[config.mk]
export PLATFORM = ihp-sg13g2
export DESIGN_NAME = logic_op_arbiter
export DESIGN_NICKNAME = d
export VERILOG_FILES = /design/src/rtl/logic_op_arbiter_pkg.sv /design/src/rtl/logic_op_arbiter_unit.sv /design/src/rtl/logic_op_arbiter.sv
export SDC_FILE = /design/constraint.sdc
export NUM_CORES = 1
export LEC_CHECK = 0
export BUFFER_PORTS_ARGS = -buffer_cell sg13g2_buf_4
export CAP_MARGIN = 10
export CORE_ASPECT_RATIO = 0.9
export CORE_MARGIN = 30
export CORE_UTILIZATION = 55
export DETAILED_ROUTE_END_ITERATION = 6
export PLACE_DENSITY = 0.83
export REMOVE_ABC_BUFFERS = 1
export SETUP_SLACK_MARGIN = 0.3
export SYNTH_ARGS = -nofsm -noshare
export SYNTH_HDL_FRONTEND = slang
export SYNTH_SLANG_ARGS = --single-unit
[constraint.sdc]
create_clock -name clk -period 1.1 [get_ports clk]
set_input_delay 0.11 -clock clk [delete_from_list [all_inputs] [get_ports clk]]
set_output_delay 0.11 -clock clk [all_outputs]
set_load 0.005 [all_outputs]
[src/rtl/logic_op_arbiter_pkg.sv]
// Shared opcodes, slot states and default width for the logic-op arbiter slice.
package logic_op_arbiter_pkg;

  localparam int DEFAULT_WIDTH = 8;

  typedef enum logic [1:0] {
    OP_AND  = 2'b00,
    OP_OR   = 2'b01,
    OP_XOR  = 2'b10,
    OP_XNOR = 2'b11
  } op_e;

  typedef enum logic {
    SLOT_EMPTY = 1'b0,
    SLOT_FULL  = 1'b1
  } slot_e;

endpackage

[src/rtl/logic_op_arbiter_unit.sv]
// Combinational bitwise logic unit: one gate result per opcode, selected by op.
module logic_unit_8bit
  import logic_op_arbiter_pkg::*;
#(
  parameter int WIDTH = DEFAULT_WIDTH
) (
  input  logic [1:0]       op,
  input  logic [WIDTH-1:0] a,
  input  logic [WIDTH-1:0] b,
  output logic [WIDTH-1:0] y
);

  logic [WIDTH-1:0] and_y, or_y, xor_y, xnor_y;

  assign and_y  = a & b;
  assign or_y   = a | b;
  assign xor_y  = a ^ b;
  assign xnor_y = ~(a ^ b);

  always_comb begin
    y = and_y;
    case (op_e'(op))
      OP_AND:  y = and_y;
      OP_OR:   y = or_y;
      OP_XOR:  y = xor_y;
      OP_XNOR: y = xnor_y;
      default: y = and_y;
    endcase
  end

endmodule

[src/rtl/logic_op_arbiter.sv]
// Round-robin arbiter sharing one logic unit between two requesters, with a
// single registered response slot and a completed-response counter.
module logic_op_arbiter
  import logic_op_arbiter_pkg::*;
#(
  parameter int WIDTH = DEFAULT_WIDTH,
  parameter int CNT_W = 8
) (
  input  logic             clk,
  input  logic             rst,
  input  logic             req0_valid,
  output logic             req0_ready,
  input  logic [1:0]       req0_op,
  input  logic [WIDTH-1:0] req0_A,
  input  logic [WIDTH-1:0] req0_B,
  input  logic             req1_valid,
  output logic             req1_ready,
  input  logic [1:0]       req1_op,
  input  logic [WIDTH-1:0] req1_A,
  input  logic [WIDTH-1:0] req1_B,
  output logic             rsp_valid,
  input  logic             rsp_ready,
  output logic             rsp_id,
  output logic [WIDTH-1:0] rsp_Y,
  output logic [CNT_W-1:0] done_cnt
);

  slot_e            slot_q, slot_d;
  logic             prio;
  logic             slot_free, grant_valid, grant_id, accept;
  logic [1:0]       sel_op;
  logic [WIDTH-1:0] sel_a, sel_b, unit_y;

  // Readys depend only on valids, slot state, rsp_ready, prio and rst.
  assign grant_valid = req0_valid | req1_valid;
  assign grant_id    = (req0_valid & req1_valid) ? prio : req1_valid;
  assign slot_free   = (slot_q == SLOT_EMPTY) | rsp_ready;
  assign accept      = grant_valid & slot_free & ~rst;
  assign req0_ready  = accept & ~grant_id;
  assign req1_ready  = accept & grant_id;
  assign rsp_valid   = (slot_q == SLOT_FULL);

  assign sel_op = grant_id ? req1_op : req0_op;
  assign sel_a  = grant_id ? req1_A  : req0_A;
  assign sel_b  = grant_id ? req1_B  : req0_B;

  logic_unit_8bit #(.WIDTH(WIDTH)) u_unit (
    .op (sel_op),
    .a  (sel_a),
    .b  (sel_b),
    .y  (unit_y)
  );

  always_comb begin
    slot_d = slot_q;
    if (accept) begin
      slot_d = SLOT_FULL;
    end else if (slot_q == SLOT_FULL && rsp_ready) begin
      slot_d = SLOT_EMPTY;
    end
  end

  always_ff @(posedge clk) begin
    if (rst) begin
      slot_q <= SLOT_EMPTY;
    end else begin
      slot_q <= slot_d;
    end
  end

  // Priority flips to the other requester only when a grant is taken.
  always_ff @(posedge clk) begin
    if (rst) begin
      rsp_Y    <= '0;
      rsp_id   <= 1'b0;
      prio     <= 1'b0;
      done_cnt <= '0;
    end else begin
      if (accept) begin
        rsp_Y  <= unit_y;
        rsp_id <= grant_id;
        prio   <= ~grant_id;
      end
      if (rsp_valid && rsp_ready) begin
        done_cnt <= done_cnt + CNT_W'(1);
      end
    end
  end

endmodule

Word-level counts from Yosys, hierarchy flattened:

Index checks and enable logic that the tools add are counted.

* register bits after elaboration: 19
* input bits: 41
* output and inout port bits: 20

* eq/ne operators: 3
* reductions and logical operators: 3
* muxes and demuxes: 7
* $add $sub $neg: 1
* bitwise operators: 14

Operator list (count)
* 8-bit case mux with 4 select lines: 1
* 8-bit 2-to-1 mux: 2
* 8-bit by 1-bit adder with 8-bit output, second input constant: 1
* 8-bit bitwise AND: 1
* 8-bit inverter: 1
* 8-bit bitwise OR: 1
* 8-bit bitwise XOR: 1
* 1-bit bitwise AND: 5
* 2-bit equality test, second input constant: 2
* 1-bit 2-to-1 mux: 3
* 1-bit inverter: 3
* 2-bit by 1-bit equality test with 1-bit output, second input constant: 1
* 2-bit logical NOT: 1
* 2-bit 2-to-1 mux: 1
* 1-bit bitwise OR: 2
* 2-bit nonzero test: 1
* 1-bit logical AND: 1

Longest topological paths before layout:

Gate-level depths: netlist of the first run.

* depth in word-level cells: 6
* gate-level depth with buffers: 7

Cells and area by module:

Synthesis of the first run repeated with hierarchy kept, for this count alone.

* cells, all modules: 174
* area, all modules: 2732.5 sq um

Modules (own cells, without submodules)
* logic_op_arbiter: sequential area each 930.8 sq um, area an instance 1952.3 sq um, cells each 110, times used 1
* logic_unit_8bit: sequential area each 0.0 sq um, area an instance 780.2 sq um, cells each 64, times used 1

Least setup slack after synthesis of the first run:

Ideal clock, no wire load.

* kind: reg2reg
* from: register slot_q (netlist: rsp_valid)
* to: register done_cnt[7]
* library setup time: 122 ps
* stages on the path, launching flop included: 6
* arrival time: 807 ps
* setup slack: 171 ps
* cells stage by stage: dfrbpq_1 and4_1 and2_2 nand4_1 xor2_1 nor2_1

* word-level cells in the longest chain between the ends: 1

Ends and longest elaborated chain
* start: declaration: RTL line logic_op_arbiter.sv:28 `slot_e slot_q, slot_d;`
* start signal: assignment: RTL line logic_op_arbiter.sv:67 `slot_q <= slot_d;`
* 1-bit logical AND: RTL line logic_op_arbiter.sv:84 `if (rsp_valid && rsp_ready) begin`
* end signal: assignment: RTL line logic_op_arbiter.sv:85 `done_cnt <= done_cnt + CNT_W'(1);`
* end: declaration: RTL line logic_op_arbiter.sv:25 `output logic [CNT_W-1:0] done_cnt`

No other way between the ends.
A chain may end at the register's enable or synchronous reset.

Worst setup path after layout of the first run:

* from: register prio
* to: register rsp_Y[4]

* word-level cells in the longest chain between the ends: 5
* elaborated cells on any way between the ends: 13
* classes of those cells: 3 x eq/ne; 5 x mux; 4 x bitwise; 1 x reduce/logical

Ends and longest elaborated chain
* start: declaration: RTL line logic_op_arbiter.sv:29 `logic prio;`
* start signal: assignment: RTL line logic_op_arbiter.sv:82 `prio <= ~grant_id;`
* 1-bit 2-to-1 mux (*): RTL line logic_op_arbiter.sv:36 `assign grant_id = (req0_valid & req1_valid) ? prio : req1_valid;`
* 8-bit 2-to-1 mux, on equally long branches: RTL line logic_op_arbiter.sv:44, logic_op_arbiter.sv:45
* 8-bit bitwise XOR: RTL line logic_op_arbiter_unit.sv:17, logic_op_arbiter_unit.sv:18
* 8-bit inverter: RTL line logic_op_arbiter_unit.sv:18 `assign xnor_y = ~(a ^ b);`
* 8-bit case mux with 4 select lines (*): RTL line logic_op_arbiter_unit.sv:22 `case (op_e'(op))`
* end signal: assignment: RTL line logic_op_arbiter.sv:80 `rsp_Y <= unit_y;`
* end: declaration: RTL line logic_op_arbiter.sv:24 `output logic [WIDTH-1:0] rsp_Y,`

Mark *: on every way between the ends. The rest lies on a longest branch, timed or not.

==> metrics.txt, run 1 <==
Final Max Tran Viols 0; peak fanout along the critical path 5; WL final 10,100 um; post-route Metal2 wirelength 5160 um; combinational share of power 32.0%; relative slew slack 91.4%; CTS Root Buffer Type buf_4; DR vias 2,370; peak supply drop 4.91 mV; most frequent cell after synthesis o21ai_1; # diodes 0; vias per cell 6.02; share of layout cells above drive strength 1 26.6%; cts bufs inserted 5; CP Launch Type register; die height 135 um; tap cells 0; routability congestion estimate 0.529; CORE AREA 5960 sq um; total gr overflow 0; Initial DRC Count 188; vias in the first global route 2,256; MaxCap Viol Count 0; Clock Pin Slew Worst Setup and Hold Paths 40 ps; PwrDens 393 nW/um^2; Fin. Hold Viols 0; Worst path most repeated cell buf_8; number of buffers added on ports 60; Yosys top cell area share 27.1%; Cells after Synth 270; flops & latches, synth 19; Final min period 1080 ps; GRT Total Usage 6.77%; CP peak stage delay 190 ps; Setup-failing EPs final 0; NumNets Final 436; Residual DRC 0; placed insts 358; I/O Pins 61; number of H-tree levels 2; Top Metal Used Metal5; Max Clock Skew 6.13 ps; Die X 143 um; Setup crit end kind register; Switching Share 24.2%; Initial Util 57.7%; synthesized area per cell 12.7 sq um; Worst-Margin Slew 216 ps; top_reg_cell synth dfrbpq_1; antenna violations before repair 0; Critical path buffers and inverters 2; period utilisation layout 98.0%; first-pass GRT wire length 14,700 um; Final Power 0.00199 W; Crit-path slowest cell dfrbpq_1; Synth Cell Area 3440 sq um; Top Family by Delay on Critical Path simple AND/OR/NAND/NOR gates; Net Sw Power 0.000481 W; CTS tree built; top cell type by total area after synthesis dfrbpq_1; Detailed Place HPWL 7430 um; final core occ 84.8%; Metal4 wire len 790 um; die area 19,400 sq um; Commonest cells post-synth o21ai_1, nand2_1, nor2_1, xor2_1; RSZ-0062 raised after global routing true; run status complete, no violations; LEAKAGE 107 nW; routed wl Metal3 4170 um; largest net degree at the start of global routing 9; synthesis-to-layout area growth 47.1%; distinct cell type count after synthesis 32; clock network power share 16.9%; antenna-violating nets left 0; Clock Path Buffers 2; class of the worst hold path in -> reg; first-pass detailed-route iteration total 4; CTS Sinks 19; Req. time, crit path 1160 ps; placement row count 19; top post-synthesis cells by area dfrbpq_1, xor2_1, o21ai_1; post-synthesis sequential area ratio 27.1%; achievable frequency 928 MHz; Internal 0.00151 W; Clk Latency, worst-skew pair 190 ps; max-fanout violation count 0; CP arrival 1140 ps; Synthesis Warnings 1; routed length per instance 25.7 um; worst-path cell chain nand2b_2 > buf_8 > buf_8 > a221oi_1 > nand3b_1 > a21oi_1 > a22oi_1; Cell Count, Final, Fillers Out 394; Flop pwr share 51.1%; WS Path Type reg -> reg
## cells by family after synthesis
| kind of cell | Yosys count | synth area share (%) |
|---|---|---|
| other | 1 | 0.211 |
| AOI/OAI and AO/OA | 74 | 23.0 |
| buffers and inverters | 28 | 7.34 |
| xor gates and xnor gates | 24 | 10.1 |
| DFF | 19 | 27.1 |
| and+or+nand+nor | 124 | 32.2 |
## routing by layer
metal	up-vias	GRT usage, %
Metal5	-	0
Metal4	4	0.119
Metal3	134	10.5
Metal2	1034	17.2
Metal1	1198	-
## layout make-up
class / instances / area [sq um]
repair buffers: 122 / 1580
clock buffers: 5 / 72.6
inverters: 6 / 32.7
fillers: 209 / 907
tie cells: 19 / 138
flip-flops and latches: 19 / 936
multi-input cells: 222 / 2290
clock inverters: 1 / 5.44
## registers in the layout (all words and copies together), names as in the netlist
signal	cells
prio	1
rsp_Y	8
rsp_id	1
done_cnt	8
rsp_valid	1
## final timing paths
path / cells past startpoint / to / startpoint / slack [ps]
max: 7 / rsp_Y[4]$_SDFFE_PP0P_ / prio$_SDFFE_PP0P_ / 20
min: 2 / done_cnt[7]$_SDFFE_PP0P_ / rst / 80
max reg2reg: 7 / rsp_Y[4]$_SDFFE_PP0P_ / prio$_SDFFE_PP0P_ / 20
min reg2reg: 2 / rsp_Y[1]$_SDFFE_PP0P_ / rsp_Y[1]$_SDFFE_PP0P_ / 300
## power by group through the flow
| stage | Clock (W) | Combinational (W) | Sequential [W] |
|---|---|---|---|
| detailed placement | 0 | 0.000508 | 0.00103 |
| global route | 0.000362 | 0.000686 | 0.00102 |
| CTS | 0.000343 | 0.000598 | 0.00101 |
| global placement | 0 | 0.000496 | 0.00102 |
| floorplan | 0 | 0.000212 | 0.00102 |
| finish | 0.000336 | 0.000637 | 0.00101 |
## cell usage in the layout, fill, tap and decap left out, types with 7 or more instances in the layout
cell type and count:
nand4_1 7, xor2_1 22, a221oi_1 14, a22oi_1 7
nand3_1 15, dfrbpq_1 16, inv_1 7, and2_1 7
a21oi_1 10, tiehi 19, nor2_1 22, nand2_1 25
buf_4 66, buf_1 40, o21ai_1 34, buf_8 10
nand2b_1 19, buf_2 9
## stage by stage
step                      setup slack, ps  TNS, ps  area, sq um  hold WS [ps]
after floorplan                     -47.7     -375         3350           163
after global placement                120        0         4480           276
after detailed placement             71.7        0         4480           280
after CTS                             103        0         4960          80.4
after global routing                -26.4    -35.5         5060          76.3
final                                22.4        0         5060          81.8
## repair_timing
| item | 4_1_cts | 5_1_grt |
|---|---|---|
| hold buffers | 0 | 0 |
| pin swaps | 15 | 13 |
| setup endpoints to repair | 17 | 17 |
| gates resized for setup | 31 | 8 |
| setup buffers | 24 | 6 |
(Power assumes the default switching activity.)
==> inputs of run 2 (changes only) <==
--- a/config.mk
+++ b/config.mk
@@ -12,6 +12,7 @@
 export CORE_UTILIZATION = 55
 export DETAILED_ROUTE_END_ITERATION = 6
 export PLACE_DENSITY = 0.83
+export RECOVER_POWER = 50
 export REMOVE_ABC_BUFFERS = 1
 export SETUP_SLACK_MARGIN = 0.3
 export SYNTH_ARGS = -nofsm -noshare
==> run 2 against run 1 <==
- sequential power hardly changed
- via count is essentially flat
- register-to-register slack about the same
- combinational power down 1%
- worst hold slack improved by 1.0 ps
- global-route usage stayed put
- critical path type unchanged
==> metrics.txt, run 2 (synthesized netlist as in run 1, its figures left out) <==
WL final 10,200 um (was 10,100 um); most frequent cells in the layout buf_4, buf_1, o21ai_1 (unchanged); peak supply drop 4.89 mV (was 4.91 mV); Initial Util 57.7% (unchanged); Max Clock Skew 6.61 ps (was 6.13 ps); Initial DRC Count 201 (was 188); CTS Sinks 19 (unchanged); Endpoint, Worst Hold done_cnt[7]$_SDFFE_PP0P_ (unchanged); share of layout cells above drive strength 1 21.8% (was 26.6%); relative slew slack 91.1% (was 91.4%); first-pass GRT wire length 14,700 um (unchanged); FF-to-FF path depth 7 (unchanged); commonest non-fill, non-tap cell in the layout buf_4 (unchanged); class of the worst hold path in -> reg (unchanged); max-fanout violation count 0 (unchanged); CP arrival 1130 ps (was 1140 ps); Setup crit end kind register (unchanged); die area 19,400 sq um (unchanged); number of fill cells 211 (was 209); Setup WS post-layout 28.2 ps (was 22.4 ps); worst slack at placement 71.7 ps (unchanged); cts bufs inserted 5 (unchanged); DR vias 2,371 (was 2,370); CP Launch Type register (unchanged); CORE AREA 5960 sq um (unchanged); worst reg2reg path startpoint prio$_SDFFE_PP0P_ (unchanged); GRT Total Usage 6.77% (unchanged); Worst-Margin Slew 224 ps (was 216 ps); total gr overflow 0 (unchanged); die height 135 um (unchanged); Req. time, crit path 1160 ps (about the same); tap cells 0 (unchanged); Clk Latency, worst-skew pair 190 ps (about the same); achievable frequency 933 MHz (was 928 MHz); CTS Root Buffer Type buf_4 (unchanged); placement row count 19 (unchanged); Detailed Place HPWL 7430 um (unchanged); Hold Buf Count CTS 0 (unchanged); antenna violations before repair 0 (unchanged); routed length per instance 25.8 um (was 25.7 um); PwrDens 391 nW/um^2 (was 393 nW/um^2); synthesis-to-layout area growth 47.0% (was 47.1%); Final Power 0.00198 W (was 0.00199 W); Fin. Hold Viols 0 (unchanged); number of buffers added on ports 60 (unchanged); routability congestion estimate 0.529 (unchanged); WS Path Type reg -> reg (unchanged); run status complete, no violations (unchanged); MaxCap Viol Count 0 (unchanged); period utilisation layout 97.4% (was 98.0%); Residual DRC 0 (unchanged); vias in the first global route 2,256 (unchanged); worst hold path depth 2 (unchanged); Clock Path Buffers 2 (unchanged); Die X 143 um (unchanged); worst reg2reg endpoint rsp_Y[4]$_SDFFE_PP0P_ (unchanged); CTS tree built (unchanged); number of H-tree levels 2 (unchanged); Worst Hold Launch rst (unchanged); peak fanout along the critical path 5 (unchanged); Reg2Reg Setup Slack 30 ps (was 20 ps); first-pass detailed-route iteration total 4 (unchanged); # diodes 0 (unchanged); largest net degree at the start of global routing 9 (unchanged); antenna-violating nets left 0 (unchanged); NumNets Final 436 (unchanged); Regs by FF count done_cnt: 8 flops, rsp_Y: 8 flops (unchanged); Setup-failing EPs final 0 (unchanged); Final Max Tran Viols 0 (unchanged); RSZ-0062 raised after global routing true (unchanged); I/O Pins 61 (unchanged); LEAKAGE 104 nW (was 107 nW); vias per cell 6.02 (about the same); Clock Pin Slew Worst Setup and Hold Paths 40 ps (about the same); Final min period 1070 ps (was 1080 ps)
run 2: cell types whose count changed in the layout (fill, tap and decap cells not counted), sizes merged:
cell         delta
buf            -17
dlygate4sd2    +17
run 2: area by class of cell:
class / count / area [sq um] / area share, %
multi-input combinational: 222 / 2290 / 45.3
tie: 19 / 138 / 2.73
timing repair buffer: 122 / 1580 / 31.3
clock inverter: 1 / 5.44 / 0.108
sequential: 19 / 934 / 18.5
clock buffer: 5 / 72.6 / 1.44
inverter: 6 / 32.7 / 0.646
run 2: how the worst max path moves through the flow:
stage,startpoint,endpoint,slack (ps),cells past startpoint
after floorplan,prio$_SDFFE_PP0P_,rsp_Y[0]$_SDFFE_PP0P_,-50,5
after global placement,rsp_valid$_SDFFE_PP0P_,done_cnt[7]$_SDFFE_PP0P_,120,5
after detailed placement,rsp_valid$_SDFFE_PP0P_,rsp_Y[6]$_SDFFE_PP0P_,70,5
after CTS,prio$_SDFFE_PP0P_,req0_ready,100,5
after global routing,prio$_SDFFE_PP0P_,rsp_Y[2]$_SDFFE_PP0P_,-30,6
final,prio$_SDFFE_PP0P_,rsp_Y[4]$_SDFFE_PP0P_,30,7
run 2: per-layer routing:
layer / global-route usage, % / up-vias / routed length (um)
Metal5: 0 / - / 0
Metal4: 0.119 / 0 / 734
Metal3: 10.5 / 132 / 4220
Metal2: 17.2 / 1042 / 5190
Metal1: - / 1197 / -
run 2: worst max-delay path, cell delays in order, from the launching register on:
cell and delay (ps):
dfrbpq_1 190, nand2b_2 160, buf_8 120, buf_8 70, a221oi_1 150, nand3b_1 120, a21oi_1 50, a22oi_1 80
run 2: what timing repair did:
item,4_1_cts,5_1_grt
endpoints found under the setup margin,17,17
resized for setup,31,8
setup buffers,24,6
pin swaps,15,13
run 2: power by group:
part / switching, W / internal, W
logic: 0.000296 / 0.000335
clock network: 0.000166 / 0.000170
registers: 0.0000172 / 0.000993
run 2: through the flow:
step                      util [%]  hold WS [ps]  cells  TNS [ps]  cell area [sq um]
after floorplan                  -           163    266      -375               3350
after global routing          84.7          76.3    394     -35.5               5050
after detailed placement      75.1           280    358         0               4480
after global placement        75.1           276    358         0               4480
after CTS                     83.2          80.4    388         0               4960
final                         84.7          82.9    394         0               5050
==> inputs of run 3 (changes only) <==
--- a/config.mk
+++ b/config.mk
@@ -9,12 +9,13 @@
 export CAP_MARGIN = 10
 export CORE_ASPECT_RATIO = 0.9
 export CORE_MARGIN = 30
-export CORE_UTILIZATION = 55
+export CORE_UTILIZATION = 52
 export DETAILED_ROUTE_END_ITERATION = 6
-export PLACE_DENSITY = 0.83
+export PLACE_DENSITY = 0.82
 export RECOVER_POWER = 50
 export REMOVE_ABC_BUFFERS = 1
 export SETUP_SLACK_MARGIN = 0.3
 export SYNTH_ARGS = -nofsm -noshare
 export SYNTH_HDL_FRONTEND = slang
+export SYNTH_HIERARCHICAL = 1
 export SYNTH_SLANG_ARGS = --single-unit
==> run 3 against run 2 <==
- the flow now finishes with violations (negative setup slack)
- largest cell class unchanged
- highest routed layer unchanged
- wire length down 29%
- worst setup slack worse by 340 ps
- synthesized area down 21%
==> metrics.txt, run 3 <==
number of H-tree levels 2 (unchanged); PwrDens 456 nW/um^2 (was 391 nW/um^2); Worst-Margin Slew 168 ps (was 224 ps); post-synthesis sequential area ratio 34.1% (was 27.1%); routability congestion estimate 0.536 (was 0.529); top post-synthesis cells by area dfrbpq_1, mux2_1, a21oi_1 (was dfrbpq_1, xor2_1, o21ai_1); tap cells 0 (unchanged); Initial Util 53.0% (was 57.7%); period utilisation layout 128% (was 97.4%); Clk Latency, worst-skew pair 180 ps (was 190 ps); violated checks negative setup slack; Synth Cell Area 2730 sq um (was 3440 sq um); Setup-failing EPs final 8 (was 0); NumNets Final 341 (was 436); vias per cell 5.30 (was 6.02); CP arrival 1460 ps (was 1130 ps); top_reg_cell synth dfrbpq_1 (unchanged); antenna-violating nets left 0 (unchanged); Detailed Place HPWL 5610 um (was 7430 um); peak fanout along the critical path 8 (was 5); RSZ-0062 raised after global routing true (unchanged); distinct cell type count after synthesis 29 (was 32); most frequent cells in the layout buf_4, buf_1, tiehi (was buf_4, buf_1, o21ai_1); vias in the first global route 1,596 (was 2,256); Clock Pin Slew Worst Setup and Hold Paths 40 ps (about the same); Commonest cells post-synth dfrbpq_1, mux2_1, a21oi_1, o21ai_1 (was o21ai_1, nand2_1, nor2_1, xor2_1); Max Clock Skew 5.99 ps (was 6.61 ps); Min Hold Slack 79.5 ps (was 82.9 ps); worst reg2reg path startpoint prio$_SDFFE_PP0P_ (unchanged); Worst Hold Launch rst (unchanged); CP Launch Type register (unchanged); Setup crit end kind register (unchanged); first-pass detailed-route iteration total 4 (unchanged); Cells after Synth 174 (was 270); post-route Metal2 wirelength 4360 um (was 5190 um); Yosys top cell area share 34.1% (was 27.1%); crit path launch prio$_SDFFE_PP0P_ (unchanged); Die X 136 um (was 143 um); Metal4 wire len 265 um (was 734 um); Final min period 1410 ps (was 1070 ps); WS Path Type reg -> reg (unchanged); Final Max Tran Viols 0 (unchanged); CTS Sinks 19 (unchanged); post-route cell area 4170 sq um (was 5050 sq um); Initial DRC Count 114 (was 201); GRT Total Usage 5.63% (was 6.77%); Synthesis Warnings 4 (was 1); # diodes 0 (unchanged); Regs by FF count done_cnt: 8 flops, rsp_Y: 8 flops (unchanged); I/O Pins 61 (unchanged); Setup WS post-layout -307 ps (was 28.2 ps); max-fanout violation count 0 (unchanged); antenna violations before repair 0 (unchanged); cts bufs inserted 5 (unchanged); Clock Path Buffers 2 (unchanged); die area 17,600 sq um (was 19,400 sq um); top cell type by total area after synthesis dfrbpq_1 (unchanged); CTS tree built (unchanged); number of buffers added on ports 60 (unchanged); largest net degree at the start of global routing 9 (unchanged); LEAKAGE 95.8 nW (was 104 nW); WL final 7260 um (was 10,200 um); Req. time, crit path 1150 ps (was 1160 ps); synthesis-to-layout area growth 52.5% (was 47.0%); routed length per instance 24.3 um (was 25.8 um); worst slack at placement -293 ps (was 71.7 ps); run status complete, but fails checks (was complete, no violations); MaxCap Viol Count 0 (unchanged); Residual DRC 0 (unchanged); achievable frequency 711 MHz (was 933 MHz); CTS Root Buffer Type buf_4 (unchanged); total gr overflow 0 (unchanged); placement row count 18 (was 19); share of layout cells above drive strength 1 26.8% (was 21.8%); flops & latches, synth 19 (unchanged); class of the worst hold path in -> reg (unchanged); Placed Area 3880 sq um (was 4480 sq um); CORE AREA 5160 sq um (was 5960 sq um); die height 129 um (was 135 um); peak supply drop 2.40 mV (was 4.89 mV); Reg2Reg Setup Slack -310 ps (was 30 ps); routed wl Metal3 2620 um (was 4220 um); relative slew slack 93.3% (was 91.1%); Fin. Hold Viols 0 (unchanged); synthesized area per cell 15.7 sq um (was 12.7 sq um); first-pass GRT wire length 10,700 um (was 14,700 um); Hold Buf Count CTS 0 (unchanged); commonest non-fill, non-tap cell in the layout buf_4 (unchanged); DR vias 1,584 (was 2,371)
-- run 3: per-layer routing --
metal	vias up	share of wire [%]	global-route usage, %
Metal4	0	3.7	0.296
Metal1	860	-	-
Metal5	-	0	0
Metal2	692	60	15.8
Metal3	32	36	7.46
-- run 3: per-stage QoR --
stage	instances	power [W]	utilization, %	TNS [ps]
detailed placement	279	0.00153	75.2	-1980
global placement	279	0.00152	75.2	-1710
finish	299	0.00190	80.8	-1830
global route	299	0.00198	80.8	-2540
floorplan	181	0.00127	-	-6960
CTS	291	0.00188	78.9	-1570
-- run 3: area by class of cell --
cell class | count | area, sq um
repair buffers | 112 | 1400
clock inverters | 1 | 5.44
multi-input cells | 140 | 1600
inverters | 3 | 21.8
tie cells | 19 | 138
flip-flops and latches | 19 | 933
clock buffers | 5 | 72.6
fillers | 222 | 992
-- run 3: repair_timing --
action	in CTS	in global routing
setup buffers	6	8
gates resized for setup	11	11
pin swaps	4	10
endpoints found under the hold margin	0	0
setup endpoints to repair	15	16
-- run 3: worst max-delay path, stage by stage, from the launching register on --
cell	delay, ps
dfrbpq_1	180
o21ai_1	140
buf_8	130
buf_8	80
mux2_1	190
xnor2_1	120
o21ai_1	110
a221oi_1	180
nand2_1	100
o21ai_1	50
-- run 3: kinds of logic (layout without fill, tap and decap cells) --
kind of cell | Yosys count | after routing | synth area share, %
compound gates | 42 | 42 | 15.5
buf+inv | 14 | 121 | 7.77
mux | 19 | 19 | 12.6
xor+xnor | 16 | 16 | 8.50
simple gates | 63 | 63 | 21.2
flops | 19 | 19 | 34.1
other cells | 1 | 19 | 0.266
-- run 3: worst paths after layout --
check / endpoint / cells after the start
worst max-delay path: rsp_Y[2]$_SDFFE_PP0P_ / 9
worst min-delay path: done_cnt[2]$_SDFFE_PP0P_ / 2
worst max register to register: rsp_Y[2]$_SDFFE_PP0P_ / 9
worst min register to register: rsp_Y[4]$_SDFFE_PP0P_ / 2
-- run 3: where the power goes --
group | switching, W | internal [W]
combinational | 0.000229 | 0.000324
clock | 0.000155 | 0.000170
sequential | 0.0000206 | 0.00100
